===== config.mk =====
export PLATFORM = ihp-sg13g2
export DESIGN_NAME = ha_array_mul_seq_ctrl
export DESIGN_NICKNAME = d
export VERILOG_FILES = /design/src/rtl/ha_array_mul_seq_ctrl.sv
export SDC_FILE = /design/constraint.sdc
export NUM_CORES = 1
export LEC_CHECK = 0
export BUFFER_PORTS_ARGS = -buffer_cell sg13g2_buf_2
export CAP_MARGIN = 0
export CORE_ASPECT_RATIO = 0.7
export CORE_MARGIN = 25
export CORE_UTILIZATION = 30
export DETAILED_ROUTE_END_ITERATION = 12
export GPL_TIMING_DRIVEN = 0
export SLEW_MARGIN = 10
export SYNTH_ARGS = -nofsm -noshare
export SYNTH_HDL_FRONTEND = slang
export SYNTH_SLANG_ARGS = --single-unit

===== constraint.sdc =====
create_clock -name clk -period 4.1 [get_ports clk]
set_clock_uncertainty 0.2 [all_clocks]
set_input_delay 0.205 -clock clk [delete_from_list [all_inputs] [get_ports clk]]
set_output_delay 0.205 -clock clk [all_outputs]
set_load 0.05 [all_outputs]

===== src/rtl/ha_array_mul_seq_ctrl.sv =====
// ha_array_mul_seq_ctrl
// Sequencing controller behind the 8x8 approximate multiplier's half-adder
// partial-product array. It registers an operand pair onto the array inputs.
// It then folds the four t/b row pairs into a saturating accumulator, one row
// per cycle, using a single shared adder. The product is returned over
// valid/ready.
//
// Optional build macro: ERR_COMP_EN
//   defined   -> an extra COMP state adds COMP_BIAS to the accumulator
//                before DONE (one extra cycle of latency)
//   undefined -> ACC goes straight to DONE; COMP_BIAS has no effect
module ha_array_mul_seq_ctrl #(
   parameter int                NUM_ROWS  = 4,
   parameter int                ROW_SHIFT = 2,
   parameter int                PROD_W    = 16,
   parameter logic [PROD_W-1:0] COMP_BIAS = 16'd0
) (
   input  logic              clk,
   input  logic              rst_n,
   input  logic              in_valid,
   output logic              in_ready,
   input  logic [7:0]        x,
   input  logic [7:0]        y,
   output logic [7:0]        mul_x,
   output logic [7:0]        mul_y,
   input  logic [8:0]        ha_array_0_t,
   input  logic [8:0]        ha_array_1_t,
   input  logic [8:0]        ha_array_2_t,
   input  logic [8:0]        ha_array_3_t,
   input  logic [6:0]        ha_array_0_b,
   input  logic [6:0]        ha_array_1_b,
   input  logic [6:0]        ha_array_2_b,
   input  logic [6:0]        ha_array_3_b,
   output logic              out_valid,
   input  logic              out_ready,
   output logic [PROD_W-1:0] product,
   output logic              busy
);

   localparam int ROW_W = (NUM_ROWS > 1) ? $clog2(NUM_ROWS) : 1;
   localparam int ACC_W = PROD_W + 1;
   localparam logic [ROW_W-1:0] LAST_ROW = ROW_W'(NUM_ROWS - 1);

   // COMP is always encoded so that a corrupted state register still lands
   // on a decoded state; it is only entered when ERR_COMP_EN is defined.
   typedef enum logic [1:0] {
      ST_IDLE = 2'd0,
      ST_ACC  = 2'd1,
      ST_COMP = 2'd2,
      ST_DONE = 2'd3
   } state_t;

   state_t             state_r;
   state_t             state_s;
   logic [ROW_W-1:0]   row_r;
   logic [ROW_W-1:0]   row_s;
   logic [ACC_W-1:0]   acc_r;
   logic [ACC_W-1:0]   acc_s;
   logic               accept_s;
   logic [7:0]         mul_x_r;
   logic [7:0]         mul_y_r;
   logic               in_ready_r;
   logic               busy_r;
   logic               out_valid_r;
   logic [PROD_W-1:0]  product_r;

   logic [8:0]         t_sel_s;
   logic [6:0]         b_sel_s;
   logic [9:0]         row_val_s;
   logic [ACC_W-1:0]   contrib_s;
   logic [ACC_W-1:0]   acc_add_s;
   logic [ACC_W-1:0]   acc_bias_s;

   // Add two accumulator-width values, pinning to all-ones on carry-out so a
   // large sum can never wrap back to a small product.
   function automatic logic [ACC_W-1:0] add_sat(input logic [ACC_W-1:0] a,
                                                input logic [ACC_W-1:0] b);
      logic [ACC_W:0] sum;
      sum = {1'b0, a} + {1'b0, b};
      return sum[ACC_W] ? {ACC_W{1'b1}} : sum[ACC_W-1:0];
   endfunction

   // Clamp the accumulator to the product width.
   function automatic logic [PROD_W-1:0] sat_product(input logic [ACC_W-1:0] a);
      return a[PROD_W] ? {PROD_W{1'b1}} : a[PROD_W-1:0];
   endfunction

   // Select the t/b pair of the row currently being reduced.
   always_comb begin
      t_sel_s = 9'd0;
      b_sel_s = 7'd0;
      case (row_r)
         ROW_W'(0): begin
            t_sel_s = ha_array_0_t;
            b_sel_s = ha_array_0_b;
         end
         ROW_W'(1): begin
            t_sel_s = ha_array_1_t;
            b_sel_s = ha_array_1_b;
         end
         ROW_W'(2): begin
            t_sel_s = ha_array_2_t;
            b_sel_s = ha_array_2_b;
         end
         ROW_W'(3): begin
            t_sel_s = ha_array_3_t;
            b_sel_s = ha_array_3_b;
         end
         default: begin
            t_sel_s = 9'd0;
            b_sel_s = 7'd0;
         end
      endcase
   end

   // Shared adder path: weight the row value and form both candidate sums.
   always_comb begin
      row_val_s  = {1'b0, t_sel_s} + {1'b0, b_sel_s, 2'b00};
      contrib_s  = ACC_W'(row_val_s) << (ROW_SHIFT * int'(row_r));
      acc_add_s  = add_sat(acc_r, contrib_s);
      acc_bias_s = add_sat(acc_r, {1'b0, COMP_BIAS});
   end

   // Next-state, next-row and next-accumulator decode.
   always_comb begin
      state_s  = state_r;
      row_s    = row_r;
      acc_s    = acc_r;
      accept_s = 1'b0;
      case (state_r)
         ST_IDLE: begin
            if (in_valid && in_ready_r) begin
               accept_s = 1'b1;
               acc_s    = {ACC_W{1'b0}};
               row_s    = {ROW_W{1'b0}};
               state_s  = ST_ACC;
            end else begin
               state_s  = ST_IDLE;
            end
         end
         ST_ACC: begin
            acc_s = acc_add_s;
            if (row_r == LAST_ROW) begin
               row_s = {ROW_W{1'b0}};
`ifdef ERR_COMP_EN
               state_s = ST_COMP;
`else
               state_s = ST_DONE;
`endif
            end else begin
               row_s = row_r + ROW_W'(1);
            end
         end
         ST_COMP: begin
            acc_s   = acc_bias_s;
            state_s = ST_DONE;
         end
         ST_DONE: begin
            if (out_ready) begin
               state_s = ST_IDLE;
            end else begin
               state_s = ST_DONE;
            end
         end
         default: begin
            state_s = ST_IDLE;
            row_s   = {ROW_W{1'b0}};
            acc_s   = {ACC_W{1'b0}};
         end
      endcase
   end

   // State register.
   always_ff @(posedge clk or negedge rst_n) begin
      if (!rst_n) begin
         state_r <= ST_IDLE;
      end else begin
         state_r <= state_s;
      end
   end

   // Datapath registers and registered handshake/status outputs.
   always_ff @(posedge clk or negedge rst_n) begin
      if (!rst_n) begin
         row_r       <= {ROW_W{1'b0}};
         acc_r       <= {ACC_W{1'b0}};
         mul_x_r     <= 8'd0;
         mul_y_r     <= 8'd0;
         in_ready_r  <= 1'b0;
         busy_r      <= 1'b0;
         out_valid_r <= 1'b0;
         product_r   <= {PROD_W{1'b0}};
      end else begin
         row_r <= row_s;
         acc_r <= acc_s;
         if (accept_s) begin
            mul_x_r <= x;
            mul_y_r <= y;
         end else begin
            mul_x_r <= mul_x_r;
            mul_y_r <= mul_y_r;
         end
         in_ready_r  <= (state_s == ST_IDLE);
         busy_r      <= (state_s != ST_IDLE);
         out_valid_r <= (state_s == ST_DONE);
         product_r   <= (state_s == ST_DONE) ? sat_product(acc_s) : {PROD_W{1'b0}};
      end
   end

   assign mul_x     = mul_x_r;
   assign mul_y     = mul_y_r;
   assign in_ready  = in_ready_r;
   assign busy      = busy_r;
   assign out_valid = out_valid_r;
   assign product   = product_r;

endmodule


===== ihp-sg13g2_excerpts/config.mk =====
# Some lines of ihp-sg13g2/config.mk
# The design's config.mk overrides what is set with ?=.
export DONT_USE_CELLS += \
sg13g2_lgcp_1 \
sg13g2_sighold \
sg13g2_slgcp_1 \
sg13g2_dfrbp_2
export IO_PLACER_V ?= Metal2
export IO_PLACER_H ?= Metal3
export MIN_ROUTING_LAYER    ?= Metal2
export MAX_ROUTING_LAYER    ?= Metal5

===== ihp-sg13g2_excerpts/tech.lef =====
# Some lines of ihp-sg13g2/lef/sg13g2_tech.lef
LAYER Metal2
  TYPE ROUTING ;
  DIRECTION VERTICAL ;
  PITCH 0.48 ;
  WIDTH 0.20 ;
END Metal2
LAYER Metal3
  TYPE ROUTING ;
  DIRECTION HORIZONTAL ;
  PITCH 0.42 ;
  WIDTH 0.20 ;
END Metal3
LAYER Metal4
  TYPE ROUTING ;
  DIRECTION VERTICAL ;
  PITCH 0.48 ;
  WIDTH 0.20 ;
END Metal4
LAYER Metal5
  TYPE ROUTING ;
  DIRECTION HORIZONTAL ;
  PITCH 0.42 ;
  WIDTH 0.20 ;
END Metal5
# Some lines of ihp-sg13g2/lef/sg13g2_stdcell.lef
SITE CoreSite
  CLASS CORE ;
  SIZE 0.48 BY 3.78 ;
END CoreSite

===== ihp-sg13g2_excerpts/setRC.tcl =====
# Some lines of ihp-sg13g2/setRC.tcl
# kohm/um and pF/um, for estimates until the routed wires are extracted.
set_layer_rc -layer Metal2 -resistance 2.53519E-03 -capacitance 1.69121E-04
set_layer_rc -layer Metal3 -resistance 1.54329E-03 -capacitance 1.82832E-04
set_layer_rc -layer Metal4 -resistance 6.31424E-04 -capacitance 1.66454E-04
set_layer_rc -layer Metal5 -resistance 6.84051E-04 -capacitance 8.57431E-05
set_wire_rc -signal -resistance 2.07259E-03 -capacitance 1.73072E-04
set_wire_rc -clock -resistance 2.48603E-03 -capacitance 1.44812E-04

===== ihp-sg13g2_excerpts/cells.lib =====
/* Excerpt of the cell library that the flow read, with its values unchanged. It holds, for a
   selection of cell families, the type with the most total area after synthesis (run 1). Some cells
   of the worst setup path after synthesis (run 1) are included. Some of that path's arcs have their
   delay table, in full. Of an arc's conditions, only those that set its delay on the path are kept.
   Other cells, attributes and tables are omitted. */
/* ihp-sg13g2/lib/sg13g2_stdcell_typ_1p20V_25C.lib */
library (sg13g2_stdcell_typ_1p20V_25C) {
  delay_model : table_lookup;
  capacitive_load_unit (1,pf);
  leakage_power_unit : "1pW";
  time_unit : "1ns";
  voltage_unit : "1V";
  nom_temperature : 25;
  nom_voltage : 1.2;
  operating_conditions (sg13g2_stdcell_typ_1p20V_25C) {
    process : 1;
    temperature : 25;
    voltage : 1.2;
  }
  lu_table_template (TIMING_DELAY_7x7ds1) {
    variable_1 : input_net_transition;
    variable_2 : total_output_net_capacitance;
  }
  cell (sg13g2_a21oi_1) {
    area : 9.072;
    cell_leakage_power : 114.477;
    pin (Y) {
      direction : "output";
      function : "!((A1*A2)+B1)";
    }
    pin (A1) {
      direction : "input";
      capacitance : 0.00301392;
    }
    pin (A2) {
      direction : "input";
      capacitance : 0.00304949;
    }
    pin (B1) {
      direction : "input";
      capacitance : 0.00287829;
    }
  }
  cell (sg13g2_a221oi_1) {
    area : 14.5152;
    pin (Y) {
      direction : "output";
      function : "!((A1*A2)+(B1*B2)+C1)";
      timing () {
        related_pin : "A2";
        timing_sense : negative_unate;
        timing_type : combinational;
        when : "(A1 * B1 * !B2 * !C1)";
        cell_rise (TIMING_DELAY_7x7ds1) {
          index_1 ("0.0186, 0.0966, 0.174, 0.3294, 0.6408, 1.263, 2.5074");
          index_2 ("0.001, 0.0234, 0.039, 0.0648, 0.108, 0.18, 0.3");
          values ( \
            "0.118621, 0.318279, 0.455509, 0.682144, 1.06126, 1.69295, 2.74547", \
            "0.148888, 0.349803, 0.48724, 0.714417, 1.09371, 1.72585, 2.77782", \
            "0.16945, 0.373222, 0.510878, 0.738071, 1.11769, 1.74922, 2.80309", \
            "0.200227, 0.415539, 0.554807, 0.782205, 1.16219, 1.79458, 2.84683", \
            "0.241427, 0.486626, 0.633852, 0.867223, 1.24912, 1.88153, 2.93511", \
            "0.2868, 0.592015, 0.759565, 1.01333, 1.41199, 2.05194, 3.10514", \
            "0.339234, 0.742133, 0.949066, 1.24206, 1.68704, 2.36914, 3.44898" \
          );
        }
      }
    }
    pin (A1) {
      direction : "input";
      capacitance : 0.00296655;
    }
    pin (A2) {
      direction : "input";
      capacitance : 0.00300247;
    }
    pin (B1) {
      direction : "input";
      capacitance : 0.00292453;
    }
    pin (B2) {
      direction : "input";
      capacitance : 0.00302059;
    }
    pin (C1) {
      direction : "input";
      capacitance : 0.0028559;
    }
  }
  cell (sg13g2_dfrbpq_1) {
    area : 48.9888;
    cell_leakage_power : 510.516;
    pin (Q) {
      direction : "output";
      function : "IQ";
    }
    pin (CLK) {
      direction : "input";
      capacitance : 0.00276968;
    }
    pin (D) {
      direction : "input";
      capacitance : 0.00141962;
    }
    pin (RESET_B) {
      direction : "input";
      capacitance : 0.00508666;
    }
    ff (IQ,IQN) {
      clear : "RESET_B'";
      clocked_on : "CLK";
      next_state : "D";
    }
  }
  cell (sg13g2_mux4_1) {
    area : 38.1024;
    cell_leakage_power : 464.975;
    pin (X) {
      direction : "output";
      function : "(A0*(!S0*!S1))+(A1*(S0*!S1))+(A2*(!S0*S1))+(A3*(S0*S1))";
    }
    pin (A0) {
      direction : "input";
      capacitance : 0.0027824;
    }
    pin (A1) {
      direction : "input";
      capacitance : 0.00275974;
    }
    pin (A2) {
      direction : "input";
      capacitance : 0.00278105;
    }
    pin (A3) {
      direction : "input";
      capacitance : 0.00284281;
    }
    pin (S0) {
      direction : "input";
      capacitance : 0.00824878;
    }
    pin (S1) {
      direction : "input";
      capacitance : 0.00501805;
    }
  }
  cell (sg13g2_nand2_1) {
    area : 7.2576;
    cell_leakage_power : 81.2456;
    pin (Y) {
      direction : "output";
      function : "!(A*B)";
    }
    pin (A) {
      direction : "input";
      capacitance : 0.00288593;
    }
    pin (B) {
      direction : "input";
      capacitance : 0.00297812;
    }
  }
  cell (sg13g2_nor3_1) {
    area : 9.072;
    pin (Y) {
      direction : "output";
      function : "!(A+B+C)";
      timing () {
        related_pin : "A";
        timing_sense : negative_unate;
        timing_type : combinational;
        cell_fall (TIMING_DELAY_7x7ds1) {
          index_1 ("0.0186, 0.0966, 0.174, 0.3294, 0.6408, 1.263, 2.5074");
          index_2 ("0.001, 0.0234, 0.039, 0.0648, 0.108, 0.18, 0.3");
          values ( \
            "0.0278029, 0.0786997, 0.112268, 0.167292, 0.258999, 0.411497, 0.665395", \
            "0.0590057, 0.125673, 0.161481, 0.217407, 0.309087, 0.461483, 0.715203", \
            "0.0774816, 0.161785, 0.203353, 0.263944, 0.358093, 0.510699, 0.764345", \
            "0.102843, 0.216692, 0.26917, 0.342482, 0.448096, 0.60715, 0.861856", \
            "0.136892, 0.296937, 0.368279, 0.46441, 0.595926, 0.780998, 1.05418", \
            "0.17963, 0.408639, 0.510187, 0.642554, 0.821055, 1.05737, 1.38524", \
            "0.229591, 0.550907, 0.699447, 0.892119, 1.14014, 1.46802, 1.89721" \
          );
        }
      }
    }
    pin (A) {
      direction : "input";
      capacitance : 0.00301098;
    }
    pin (B) {
      direction : "input";
      capacitance : 0.00302226;
    }
    pin (C) {
      direction : "input";
      capacitance : 0.00289876;
    }
  }
  cell (sg13g2_o21ai_1) {
    area : 9.072;
    cell_leakage_power : 126.64;
    pin (Y) {
      direction : "output";
      function : "!((A1+A2)*B1)";
    }
    pin (A1) {
      direction : "input";
      capacitance : 0.00337155;
    }
    pin (A2) {
      direction : "input";
      capacitance : 0.0033406;
    }
    pin (B1) {
      direction : "input";
      capacitance : 0.00320963;
    }
  }
  cell (sg13g2_or4_1) {
    area : 14.5152;
    pin (X) {
      direction : "output";
      function : "(A+B+C+D)";
      timing () {
        related_pin : "A";
        timing_sense : positive_unate;
        timing_type : combinational;
        cell_fall (TIMING_DELAY_7x7ds1) {
          index_1 ("0.0186, 0.0966, 0.174, 0.3294, 0.6408, 1.263, 2.5074");
          index_2 ("0.001, 0.0234, 0.039, 0.0648, 0.108, 0.18, 0.3");
          values ( \
            "0.186325, 0.273292, 0.314355, 0.376627, 0.47518, 0.635858, 0.90263", \
            "0.21251, 0.299456, 0.341238, 0.403, 0.501472, 0.662333, 0.928837", \
            "0.231399, 0.318971, 0.360401, 0.422785, 0.520952, 0.681753, 0.948369", \
            "0.259576, 0.349301, 0.391453, 0.454151, 0.552887, 0.713769, 0.980452", \
            "0.297874, 0.392412, 0.436033, 0.500334, 0.599201, 0.760749, 1.0277", \
            "0.342544, 0.448359, 0.494647, 0.560988, 0.661532, 0.823234, 1.09098", \
            "0.390952, 0.517973, 0.570618, 0.642783, 0.748923, 0.912335, 1.18113" \
          );
        }
      }
    }
    pin (A) {
      direction : "input";
      capacitance : 0.00258785;
    }
    pin (B) {
      direction : "input";
      capacitance : 0.00249715;
    }
    pin (C) {
      direction : "input";
      capacitance : 0.00246439;
    }
    pin (D) {
      direction : "input";
      capacitance : 0.00238229;
    }
  }
}

After elaboration in Yosys (flattened, before gate mapping)

Cells that the tools add are included.
Widths: inputs -> output; s select.

Output and inout port bits: 35
Memories: 0
Bits in read-only memories: 0
Latch bits: 0
RAM bits: 0
Flip-flop bits (word level): 56
Input bits: 84
Logic and storage cells: 44

Shift operators: 1
Multiplexer cells: 16
$mul: 0
Bitwise operators: 0
Reduce and logical (&&, ||, !) cells: 7
Div/mod/pow operators: 0
Equal/unequal tests: 8
Add/subtract/negate cells: 3
$lt $le $gt $ge: 0

Operator list:

| cell                | number |
|---|---|
| $pmux 9 s4          | 1 |
| $mux 17             | 2 |
| $pmux 17 s2         | 1 |
| $mux 16             | 2 |
| $pmux 7 s4          | 1 |
| $add 17x17->18      | 1 |
| $shl 10x3->17       | 1 |
| $add 9x9->10        | 1 |
| $eq 2x2->1 const B  | 5 |
| $mux 2              | 4 |
| $pmux 2 s4          | 1 |
| $logic_not 2->1     | 3 |
| $eq 2x1->1 const B  | 2 |
| $pmux 2 s2          | 1 |
| $reduce_bool 2->1   | 2 |
| $mux 1              | 3 |
| $add 2x1->2 const B | 1 |
| $ne 2x2->1 const B  | 1 |
| $reduce_and 2->1    | 1 |
| $logic_and 1x1->1   | 1 |

Depth between registers and ports, before layout

Gate-level depths: netlist (run 1).

Word-level depth: 9
Gate-level depth with buffers: 22
Mapped depth without buffers: 15

Worst setup path before layout (run 1)

OpenSTA, ideal clock, no wires.

Path type: reg-to-reg
Start: reg row_r[1]
End: reg product_r[3] (netlist: product[3])
Setup time: 0.129 ns
Data arrival time: 2.679 ns
Data required time: 3.771 ns
Clock period less this slack: 3.009 ns
Stages on the path, launching flop included: 19
Setup slack: 1.091 ns
Path through: dfrbpq_1 > buf_16 > mux4_1 > buf_2 > nand3_1 > a221oi_1 > mux2_1 > o21ai_1 > o21ai_1 > and2_1 > nor2b_2 > nand4_1 > nor3_2 > nor3_1 > or4_1 > a21o_1 > buf_4 > a221oi_1 > a21oi_1

Word-level cells in the longest chain between the ends: 9
Elaborated cells between the ends (all ways): 16
Those cells by class: add/sub (2); eq/ne (4); shift (1); mux (8); reduce/logical (1)

RTL lines:

| element                                  | RTL line | source |
|---|---|---|
| from (decl)                              | 55       | `logic [ROW_W-1:0] row_r;` |
| from (signal assigned)                   | 185      | `row_r <= {ROW_W{1'b0}};` |
| from (signal assigned)                   | 194      | `row_r <= row_s;` |
| $eq 2x2->1 (tied with other cells)       | 92, 143  |  |
| $pmux 9 s4 or $pmux 7 s4 (tied branches) | 92       | `case (row_r)` |
| $add 9x9->10                             | 118      | `row_val_s = {1'b0, t_sel_s} + {1'b0, b_sel_s, 2'b00};` |
| $shl 10x3->17                            | 119      | `contrib_s = ACC_W'(row_val_s) << (ROW_SHIFT * int'(row_r));` |
| $add 17x17->18                           | 79       | `sum = {1'b0, a} + {1'b0, b};` |
| $mux 17                                  | 80       | `return sum[ACC_W] ? {ACC_W{1'b1}} : sum[ACC_W-1:0];` |
| $pmux 17 s2                              | 130      | `case (state_r)` |
| $mux 16                                  | 85       | `return a[PROD_W] ? {PROD_W{1'b1}} : a[PROD_W-1:0];` |
| $mux 16 (*)                              | 206      | `product_r <= (state_s == ST_DONE) ? sat_product(acc_s) : {PROD_W{1'b0}};` |
| to (signal assigned)                     | 192      | `product_r <= {PROD_W{1'b0}};` |
| to (signal assigned)                     | 206      |  |
| to (decl)                                | 65       | `logic [PROD_W-1:0] product_r;` |

Every way passes the cells marked *; elsewhere a longest branch is shown, timed or not.
A chain may end at the register's enable or synchronous reset.

Worst setup path in the final report (run 1)

Start: reg row_r[1]
End: reg product_r[4] (netlist: product[4])

The elaborated chain is that of the path after synthesis.

The excerpt's cells in the synthesized netlist (run 1)

Instances and area:

| cell                          | number | area (um2) |
|---|---|---|
| dfrbpq_1                      | 54     | 2645.4 |
| mux4_1                        | 14     | 533.4 |
| a21oi_1                       | 48     | 435.5 |
| nand2_1                       | 60     | 435.5 |
| o21ai_1                       | 46     | 417.3 |
| a221oi_1                      | 16     | 232.2 |
| nor3_1                        | 17     | 154.2 |
| or4_1                         | 3      | 43.5 |
| types not in the excerpt (28) | 302    | 3145.5 |
| all cells                     | 560    | 8042.6 |

Worst setup path after synthesis (run 1), arc by arc

OpenSTA, ideal clock, no wires.

Path type: reg-to-reg
Launch clock arrival: 0.0000 ns

Arc by arc:

| cell     | arc      | transitions  | slew at the input (ns) | load (pF) | arc delay (ns) |
|---|---|---|---|---|---|
| dfrbpq_1 | CLK to Q | rise to fall | 0.0000                 | 0.0168    | 0.1839 |
| buf_16   | A to X   | fall to fall | 0.0597                 | 0.0634    | 0.0938 |
| mux4_1   | S0 to X  | fall to rise | 0.0290                 | 0.0027    | 0.1868 |
| buf_2    | A to X   | rise to rise | 0.0341                 | 0.0224    | 0.0963 |
| nand3_1  | A to Y   | rise to fall | 0.0570                 | 0.0115    | 0.1231 |
| a221oi_1 | B1 to Y  | fall to rise | 0.1224                 | 0.0132    | 0.2408 |
| mux2_1   | S to X   | rise to fall | 0.2333                 | 0.0092    | 0.2290 |
| o21ai_1  | A1 to Y  | fall to rise | 0.0530                 | 0.0065    | 0.1185 |
| o21ai_1  | A2 to Y  | rise to fall | 0.1055                 | 0.0106    | 0.1106 |
| and2_1   | B to X   | fall to fall | 0.0898                 | 0.0084    | 0.1132 |
| nor2b_2  | A to Y   | fall to rise | 0.0382                 | 0.0063    | 0.0520 |
| nand4_1  | D to Y   | rise to fall | 0.0472                 | 0.0084    | 0.1517 |
| nor3_2   | A to Y   | fall to rise | 0.1339                 | 0.0248    | 0.2112 |
| nor3_1   | A to Y   | rise to fall | 0.1921                 | 0.0056    | 0.0984 |
| or4_1    | A to X   | fall to fall | 0.0652                 | 0.0058    | 0.2204 |
| a21o_1   | A2 to X  | fall to fall | 0.0509                 | 0.0036    | 0.1208 |
| buf_4    | A to X   | fall to fall | 0.0296                 | 0.0188    | 0.0800 |
| a221oi_1 | A2 to Y  | fall to rise | 0.0297                 | 0.0059    | 0.1667 |
| a21oi_1  | A1 to Y  | rise to fall | 0.1442                 | 0.0014    | 0.0821 |

Data arrival time: 2.6794 ns
Data required time: 3.7708 ns
Setup slack: 1.0914 ns

==> flow_metrics.py, run 1 <==
metrics = {
    "outcome": {
        "status": "completed",
    },
    "place": {
        "io_buffers": 118,
        "pre_cts_ws_ns": 0.07629,
        "dpl.hpwl_um": 17550,
        "gp_congestion": 0.5349,
    },
    "final_layout": {
        "diodes": 0,
        "nFillCells": 1718,
        "synthToLayoutAreaGrowth_pct": 19.76,
        "register_area_sq_um": 2645,
        "multiInputGateArea_sq_um": 4801,
        "drive_gt1_share_pct": 21.02,
        "layout.nets": 812,
    },
    "floorplanning": {
        "initial_core_util_pct": 31.20,
        "taps": 0,
        "num_io_pins": 119,
        "core_sq_um": 25780,
        "die_h_um": 187.0,
        "die_area_sq_um": 45950,
        "row_count": 35,
        "die_w_um": 245.7,
    },
    "synthesis": {
        "synth_seq_cells": 54,
        "synth.cell_area_sq_um": 8043,
        "ys_types": 36,
        "yosysSeqAreaShare_pct": 32.89,
        "yosys_warnings": 1,
        "avgSynthCellArea_sq_um": 14.36,
        "synth_nets": 644,
        "syn_inst": 560,
    },
    "sta": {
        "finalSetupTns_ns": 0,
        "drv_slew": 0,
        "fin_crit_ns": 3.828,
        "setup_slack_ns": 0.2722,
        "timing.fmax_mhz": 261.2,
        "final_hold_viol_count": 0,
        "rsz0062_at_grt": "false",
        "drv_fanout": 0,
        "slew_headroom_pct": 82.32,
        "setup_viol": 0,
        "tightest_slew_ns": 0.4434,
        "fin_hold_ws_ns": 0.01939,
        "fin_crit_sh_pct": 93.36,
    },
    "min_path": {
        "holdPathEnd": "mul_x[6]$_DFFE_PN0P_",
        "hp-class": "input pin to flop",
        "min_from": "x[6]",
        "hold_depth": 2,
    },
    "clock_network": {
        "cts_buffer_depth": 2,
        "clk_pin_slew_worst_paths_ns": 0.03,
        "root_buffer": "buf_8",
        "htreeDepth": 3,
        "clock_latency_ns": 0.17,
        "cts_tree": "built",
        "clkSinkCount": 54,
        "cts_buffers": 9,
        "ctsHoldBuffers": 0,
    },
    "drt": {
        "ant_nets": 0,
        "dr.pass1.iters": 4,
        "via_count": 4394,
        "detail_route.wl_per_cell_um": 28.47,
        "viasPerCell": 6.036,
        "drc": 0,
        "drtIter0Drc": 325,
        "wirelength_um": 20730,
    },
    "critical_path": {
        "r2r_end": "product[4]$_DFF_PN0_",
        "cp_slowest_stage_delay_ns": 0.24,
        "arrival_ns": 3.67,
        "cp_max_fo": 8,
        "r2r-start": "row_r[1]$_DFFE_PN0P_",
        "cp-end-kind": "flop",
        "reg2regPathDepth": 21,
        "cp_common_cell": "buf_2",
        "regToRegSetupSlack_ns": 0.27,
        "cp.required_ns": 3.94,
        "start_kind": "flop",
        "criticalPathCategory": "flop to flop",
        "crit_chain": "buf_16, buf_16, buf_2, mux4_1, nand3_1, a221oi_1, buf_2, mux2_1, o21ai_1, o21ai_1, and2_1, nor2b_2, nand4_1, nor3_2, nor3_1, or4_1, a221oi_1, buf_2, buf_8, buf_1, a21oi_1",
        "cp_slowest_cell": "or4_1",
    },
    "global_route": {
        "antenna_found_initial": 0,
        "grt_max_degree": 9,
        "overflow": 0,
        "grt_pass1_wl_um": 31730,
        "grt_use_total_pct": 5.884,
        "grt_pass1_vias": 4694,
    },
    "flow_run": {
        "drv_cap": 0,
    },
}
[state kept, by name, indices dropped and copies added (netlist names)]
register / count
acc_r: 17
in_ready: 1
mul_x: 8
mul_y: 8
out_valid: 1
product: 16
row_r: 2
state_r: 1
[layout make-up]
cell class | instances | share of cell area (%)
multi-input cells | 438 | 49.84
flip-flops and latches | 54 | 27.46
repair buffers | 157 | 14.15
plain buffers | 43 | 4.822
clock buffers | 9 | 2.204
inverters | 25 | 1.413
clock inverters | 2 | 0.1130
[cells in the mapped netlist]
cell / instances / area [sq um]
nand2_1: 60 / 435.5
nor2_1: 57 / 413.7
dfrbpq_1: 54 / 2645
a21oi_1: 48 / 435.5
o21ai_1: 46 / 417.3
buf_1: 29 / 210.5
inv_1: 25 / 136.1
mux2_1: 21 / 381.0
a22oi_1: 17 / 184.4
nor3_1: 17 / 154.2
xnor2_1: 17 / 246.8
a221oi_1: 16 / 232.2
nand2b_1: 16 / 145.2
or2_1: 16 / 145.2
a21o_1: 15 / 190.5
and2_1: 14 / 127.0
mux4_1: 14 / 533.4
nand3_1: 10 / 90.72
nor4_1: 10 / 108.9
nor2b_1: 8 / 72.58
xor2_1: 8 / 116.1
buf_2: 7 / 63.50
nand4_1: 7 / 76.20
or3_1: 5 / 63.50
and3_1: 4 / 50.80
buf_8: 3 / 70.76
or4_1: 3 / 43.55
a21oi_2: 2 / 29.03
and4_1: 2 / 29.03
buf_16: 2 / 90.72
buf_4: 2 / 29.03
nand3b_1: 1 / 12.70
nor2_2: 1 / 10.89
nor2b_2: 1 / 12.70
nor3_2: 1 / 16.33
nor4_2: 1 / 21.77
[kinds of logic (layout without fill, tap and decap cells)]
group                  Yosys count  in the layout  share of synthesized area [%]
AND/OR/NAND/NOR                234            234                          25.24
AO/OA/AOI/OAI                  144            144                          18.51
buffers and inverters           68            236                          7.467
flip-flops                      54             54                          32.89
multiplexers                    35             35                          11.37
XOR/XNOR                        25             25                          4.512
[stage by stage]
step	util [%]	instance area, sq um	instances
floorplan	-	8043	560
global placement	35.35	9114	678
detailed placement	36.16	9324	707
CTS	37.03	9547	718
global route	37.36	9633	728
finish	37.36	9633	728
[routing by layer]
metal	vias to the layer above	routed length, um	part of all wire, %	track usage [%]
Metal1	2366	-	-	-
Metal2	1961	10600	51	13.53
Metal3	67	9908	48	10.34
Metal4	0	219	1.1	0.02899
Metal5	-	0	0	0
[cell usage in the layout (no fill, tap or decap), drive strengths merged, types with 17 or more instances in the layout]
cell,instances
a21oi,50
a22oi,17
buf,209
dfrbpq,54
inv,27
mux2,21
nand2,60
nor2,58
nor3,18
o21ai,46
xnor2,17
[critical path: cells and delay by family, from the launching register on]
kind | cells | cell delay (ns)
buf+inv | 7 | 0.98
simple gates | 7 | 1.09
flops | 1 | 0.21
compound gates | 5 | 0.81
mux | 2 | 0.41
[what timing repair did]
item | 4_1_cts | 5_1_grt
resized for setup | 0 | 3
setup buffers | 0 | 10
setup endpoints to repair | 0 | 26
[worst max path at each step]
stage,startpoint,to,slack (ns)
after floorplan,row_r[1]$_DFFE_PN0P_,product[3]$_DFF_PN0_,1.09
after global placement,row_r[1]$_DFFE_PN0P_,product[13]$_DFF_PN0_,0.63
after detailed placement,row_r[1]$_DFFE_PN0P_,acc_r[7]$_DFF_PN0_,0.08
after CTS,row_r[0]$_DFFE_PN0P_,acc_r[7]$_DFF_PN0_,0.05
after global routing,row_r[1]$_DFFE_PN0P_,acc_r[7]$_DFF_PN0_,0.003
final,row_r[1]$_DFFE_PN0P_,product[4]$_DFF_PN0_,0.27
Power of run 1 is left out: the tool's default activity adds up to more than one toggle a clock period on the data nets, which glitch-free logic cannot reach.
==> run 2: changes to the inputs <==
--- a/config.mk
+++ b/config.mk
@@ -9,9 +9,11 @@
 export CAP_MARGIN = 0
 export CORE_ASPECT_RATIO = 0.7
 export CORE_MARGIN = 25
-export CORE_UTILIZATION = 30
+export CORE_UTILIZATION = 56
 export DETAILED_ROUTE_END_ITERATION = 12
 export GPL_TIMING_DRIVEN = 0
+export PLACE_DENSITY_LB_ADDON = 0.12
+export SKIP_LAST_GASP = 1
 export SLEW_MARGIN = 10
 export SYNTH_ARGS = -nofsm -noshare
 export SYNTH_HDL_FRONTEND = slang
==> run 2 against run 1 <==
Fmax increased by 0.30%. Final area about the same. Hold slack about the same.
==> flow_metrics.py, run 2 (synthesized netlist as in run 1, its figures left out) <==
metrics = {
    "sta": {
        "finalSetupTns_ns": 0,
        "slew_headroom_pct": 83.08,
        "drv_slew": 0,
        "drv_fanout": 0,
        "fin_hold_ws_ns": 0.01895,
        "setup_viol": 0,
        "tightest_slew_ns": 0.4243,
        "timing.fmax_mhz": 262.0,
        "fin_crit_sh_pct": 93.08,
        "final_hold_viol_count": 0,
        "rsz0062_at_grt": "true",
        "fin_crit_ns": 3.816,
    },
    "min_path": {
        "holdPathEnd": "mul_x[7]$_DFFE_PN0P_",
        "min_from": "x[7]",
        "hold_depth": 2,
        "hp-class": "input pin to flop",
    },
    "drt": {
        "ant_nets": 0,
        "dr.pass1.iters": 5,
        "drtIter0Drc": 456,
        "viasPerCell": 6.541,
        "drc": 0,
        "wirelength_um": 21730,
        "detail_route.wl_per_cell_um": 29.93,
        "via_count": 4749,
    },
    "critical_path": {
        "start_kind": "flop",
        "arrival_ns": 3.65,
        "r2r-start": "row_r[1]$_DFFE_PN0P_",
        "cp-end-kind": "flop",
        "regToRegSetupSlack_ns": 0.28,
        "cp_slowest_stage_delay_ns": 0.25,
        "crit_family": "simple AND/OR/NAND/NOR gates",
        "cp_common_cell": "buf_2",
        "crit_chain": "buf_16, buf_16, buf_2, mux4_1, nor2_1, o21ai_1, xnor2_1, a22oi_1, nand4_1, buf_2, and2_1, buf_1, nand2_1, nand4_1, nor3_2, nor3_1, or4_1, a221oi_1, buf_2, buf_8, buf_1, a21oi_1",
        "crit_buf_inv": 8,
        "cp_slowest_cell": "mux4_1",
        "cp.required_ns": 3.94,
        "reg2regPathDepth": 22,
        "cp_max_fo": 8,
        "r2r_end": "product[5]$_DFF_PN0_",
        "criticalPathCategory": "flop to flop",
    },
    "floorplanning": {
        "taps": 0,
        "die_w_um": 193.2,
        "num_io_pins": 119,
        "die_area_sq_um": 29040,
        "row_count": 26,
        "die_h_um": 150.3,
        "core_sq_um": 14010,
        "initial_core_util_pct": 57.41,
    },
    "final_layout": {
        "layout.nets": 810,
        "final_common_cell": "buf_2",
        "drive_gt1_share_pct": 21.49,
        "largest_register_ffs": 17,
        "final_cells": 726,
        "nFillCells": 705,
        "final_cell_mix": "buf_2 (131), buf_1 (60), nand2_1 (59), nor2_1 (55), dfrbpq_1 (54)",
        "synthToLayoutAreaGrowth_pct": 19.69,
        "diodes": 0,
        "top_register": "acc_r",
    },
    "outcome": {
        "status": "completed",
    },
    "clock_network": {
        "clock_latency_ns": 0.17,
        "cts_buffers": 9,
        "cts_tree": "built",
        "htreeDepth": 3,
        "root_buffer": "buf_8",
        "cts_buffer_depth": 2,
        "clkSinkCount": 54,
        "clk_pin_slew_worst_paths_ns": 0.03,
    },
    "global_route": {
        "grt_use_total_pct": 10.16,
        "grt_pass1_vias": 4770,
        "overflow": 0,
        "grt_pass1_wl_um": 33230,
        "grt_max_degree": 9,
        "antenna_found_initial": 0,
    },
    "place": {
        "gp_congestion": 0.5389,
        "dpl.hpwl_um": 18010,
        "place_inst": 708,
        "io_buffers": 118,
    },
    "flow_run": {
        "drv_cap": 0,
    },
}
## run 2: routing by layer
metal	track usage, %	part of all wire (%)	up-vias	routed length, um
Metal3	16.21	44	230	9555
Metal2	25.15	51	2137	11060
Metal1	-	-	2369	-
Metal5	0	0.30	-	65
Metal4	0.3469	4.9	13	1054
## run 2: layout make-up
type	count	area, sq um	area share (%)
Inverter	25	136.1	1.413
Clock buffer	9	212.3	2.205
Buffer	43	464.5	4.825
Clock inverter	2	10.89	0.1131
Timing Repair Buffer	155	1350	14.02
Sequential cell	54	2645	27.48
Multi-Input combinational cell	438	4808	49.94
## run 2: worst max path at each step
stage,from,end,slack [ns],depth (start not counted)
2_1_floorplan,row_r[1]$_DFFE_PN0P_,product[3]$_DFF_PN0_,1.09,18
3_3_place_gp,row_r[0]$_DFFE_PN0P_,product[13]$_DFF_PN0_,0.68,18
3_5_place_dp,row_r[0]$_DFFE_PN0P_,product[5]$_DFF_PN0_,0.03,23
4_1_cts,row_r[0]$_DFFE_PN0P_,acc_r[4]$_DFF_PN0_,0.08,25
5_1_grt,row_r[1]$_DFFE_PN0P_,product[5]$_DFF_PN0_,-0.01,22
6_report,row_r[1]$_DFFE_PN0P_,product[5]$_DFF_PN0_,0.28,22
## run 2: worst register-to-register path: cells and delay by family, from the launching register on
family / cells / stage delay [ns]
simple gates: 8 / 1.15
buf+inv: 8 / 1.07
compound gates: 4 / 0.58
mux: 1 / 0.25
xor+xnor: 1 / 0.24
flops: 1 / 0.22
## run 2: stage by stage
stage | worst slack (ns) | utilization [%] | area [sq um]
floorplan | 1.091 | - | 8043
global placement | 0.6789 | 65.05 | 9114
detailed placement | 0.02687 | 66.60 | 9331
CTS | 0.07965 | 68.25 | 9562
global route | -0.01066 | 68.71 | 9627
finish | 0.2837 | 68.71 | 9627
## run 2: timing repair
item | CTS | global route
pin swaps | 1 | 3
gates resized for setup | 0 | 7
endpoints found under the setup margin | 1 | 24
hold buffers | 0 | 0
setup buffers | 1 | 6
Power of run 2 is left out for the same reason.
==> run 3: changes to the inputs <==
--- a/config.mk
+++ b/config.mk
@@ -9,7 +9,8 @@
 export CAP_MARGIN = 0
 export CORE_ASPECT_RATIO = 0.7
 export CORE_MARGIN = 25
-export CORE_UTILIZATION = 56
+export CORE_UTILIZATION = 57
+export CTS_BUF_LIST = sg13g2_buf_4
 export DETAILED_ROUTE_END_ITERATION = 12
 export GPL_TIMING_DRIVEN = 0
 export PLACE_DENSITY_LB_ADDON = 0.12
==> run 3 against run 2 <==
Fmax is 2.0% lower. First-iteration DRC count fell by 18%. Register-to-register slack got worse by 0.08 ns. Non-clock buffer count increased by 18. Hold slack better by 0.059 ns. Final area up 1.9%. Wire length increased by 0.40%. Clock-buffer cell count stayed put. Utilization increased by 4.9 points. Critical path depth is the same. Global-route usage about the same. Critical endpoint is now acc_r[4]$_DFF_PN0_.
==> flow_metrics.py, run 3 (synthesized netlist as in run 1, its figures left out) <==
metrics = {
    "critical_path": {
        "cp_max_fo": 8,
        "cp.required_ns": 4.01,
        "cp-end-kind": "flop",
        "arrival_ns": 3.80,
        "criticalPathCategory": "flop to flop",
        "start_kind": "flop",
    },
    "floorplanning": {
        "num_io_pins": 119,
        "initial_core_util_pct": 60.31,
        "die_w_um": 192.0,
        "die_area_sq_um": 28680,
        "taps": 0,
        "core_sq_um": 13340,
        "die_h_um": 149.4,
        "row_count": 25,
    },
    "final_layout": {
        "final_common_cell": "buf_2",
        "top_register": "acc_r",
        "diodes": 0,
        "final_cell_mix": "buf_2 (129), buf_1 (64), nand2_1 (59), nor2_1 (57), dfrbpq_1 (54)",
        "largest_register_ffs": 17,
        "layout.nets": 828,
        "drive_gt1_share_pct": 20.43,
        "synthToLayoutAreaGrowth_pct": 21.97,
    },
    "drt": {
        "ant_nets": 0,
        "wl_metal4_um": 794,
        "dr.pass1.iters": 5,
        "metal2_length_um": 11390,
        "viasPerCell": 6.328,
        "detail_route.wl_per_cell_um": 29.33,
        "dr_wl_metal3_um": 9546,
        "wirelength_um": 21820,
        "drtIter0Drc": 375,
        "via_count": 4708,
        "drc": 0,
    },
    "clock_network": {
        "clk_pin_slew_worst_paths_ns": 0.05,
        "root_buffer": "buf_4",
        "clock_latency_ns": 0.23,
        "cts_buffer_depth": 2,
        "htreeDepth": 3,
        "clkSinkCount": 54,
        "cts_tree": "built",
        "cts_buffers": 9,
    },
    "sta": {
        "slew_headroom_pct": 83.07,
        "fin_crit_sh_pct": 94.93,
        "finalSetupTns_ns": 0,
        "setup_viol": 0,
        "rsz0062_at_grt": "false",
        "fin_crit_ns": 3.892,
        "final_hold_viol_count": 0,
        "drv_slew": 0,
        "drv_fanout": 0,
        "tightest_slew_ns": 0.4246,
        "timing.fmax_mhz": 256.9,
    },
    "flow_run": {
        "drv_cap": 0,
    },
    "global_route": {
        "grt_max_degree": 9,
        "grt_use_total_pct": 10.21,
        "antenna_found_initial": 0,
        "grt_pass1_vias": 4796,
        "overflow": 0,
        "grt_pass1_wl_um": 33420,
    },
    "outcome": {
        "status": "completed",
    },
    "place": {
        "dpl.hpwl_um": 18130,
        "io_buffers": 118,
        "gp_congestion": 0.5280,
    },
    "min_path": {
        "hp-class": "input pin to flop",
    },
}
[run 3: worst max-delay path, cell delays in order (launching register included)]
cell and delay [ns]:
dfrbpq_1 0.21, buf_16 0.10, buf_16 0.07, buf_2 0.14
buf_2 0.13, buf_1 0.18, nor2_1 0.36, a22oi_1 0.20
o21ai_1 0.23, a22oi_1 0.15, or3_1 0.18, a21oi_1 0.12
a21oi_1 0.13, nor2_1 0.20, nor3_2 0.11, nor3_1 0.15
or4_1 0.16, a21o_1 0.12, buf_4 0.11, buf_4 0.11
buf_1 0.22, o21ai_1 0.13, nand2b_1 0.06
[run 3: path summary, 6_finish.rpt]
check	start	to	slack (ns)	cells past startpoint
setup / recovery	row_r[1]$_DFFE_PN0P_	acc_r[4]$_DFF_PN0_	0.21	22
min in group asynchronous	rst_n	acc_r[13]$_DFF_PN0_	0.26	3
setup reg to reg	row_r[1]$_DFFE_PN0P_	acc_r[4]$_DFF_PN0_	0.21	22
hold / removal	out_ready	in_ready$_DFF_PN0_	0.08	4
max in group asynchronous	rst_n	mul_x[5]$_DFFE_PN0P_	3.07	4
hold reg to reg	mul_y[7]$_DFFE_PN0P_	mul_y[7]$_DFFE_PN0P_	0.12	1
[run 3: what timing repair did]
item / 4_1_cts / 5_1_grt
hold buffers: 16 / 0
setup buffers: 0 / 9
resized for setup: 0 / 4
setup endpoints to repair: 0 / 29
hold endpoints to repair: 16 / 0
[run 3: layout make-up]
| cell class | instances | area (sq um) |
|---|---|---|
| Inverter | 25 | 136.1 |
| Multi-Input combinational cell | 438 | 4801 |
| Fill cell | 638 | 3525 |
| Clock buffer | 9 | 130.6 |
| Buffer | 43 | 464.5 |
| Clock inverter | 2 | 10.89 |
| Sequential cell | 54 | 2645 |
| Timing Repair Buffer | 173 | 1622 |
[run 3: per-layer routing]
metal,global-route usage (%),vias to the layer above,part of all wire [%]
Metal5,0,-,0.39
Metal4,0.2059,6,3.6
Metal3,16.37,147,44
Metal2,25.32,2158,52
Metal1,-,2397,-
[run 3: metrics by stage]
| step | utilization (%) | hold WS (ns) | cells | instance area [sq um] | setup WS (ns) |
|---|---|---|---|---|---|
| floorplan | - | 0.08239 | 560 | 8043 | 1.091 |
| global placement | 68.34 | 0.09807 | 678 | 9114 | 0.7049 |
| detailed placement | 69.97 | 0.1098 | 708 | 9331 | 0.05237 |
| CTS | 72.99 | 0.06110 | 735 | 9734 | 0.003255 |
| global route | 73.56 | 0.06662 | 744 | 9810 | 0.003348 |
| finish | 73.56 | 0.07817 | 744 | 9810 | 0.2078 |
Power of run 3 is left out for the same reason.
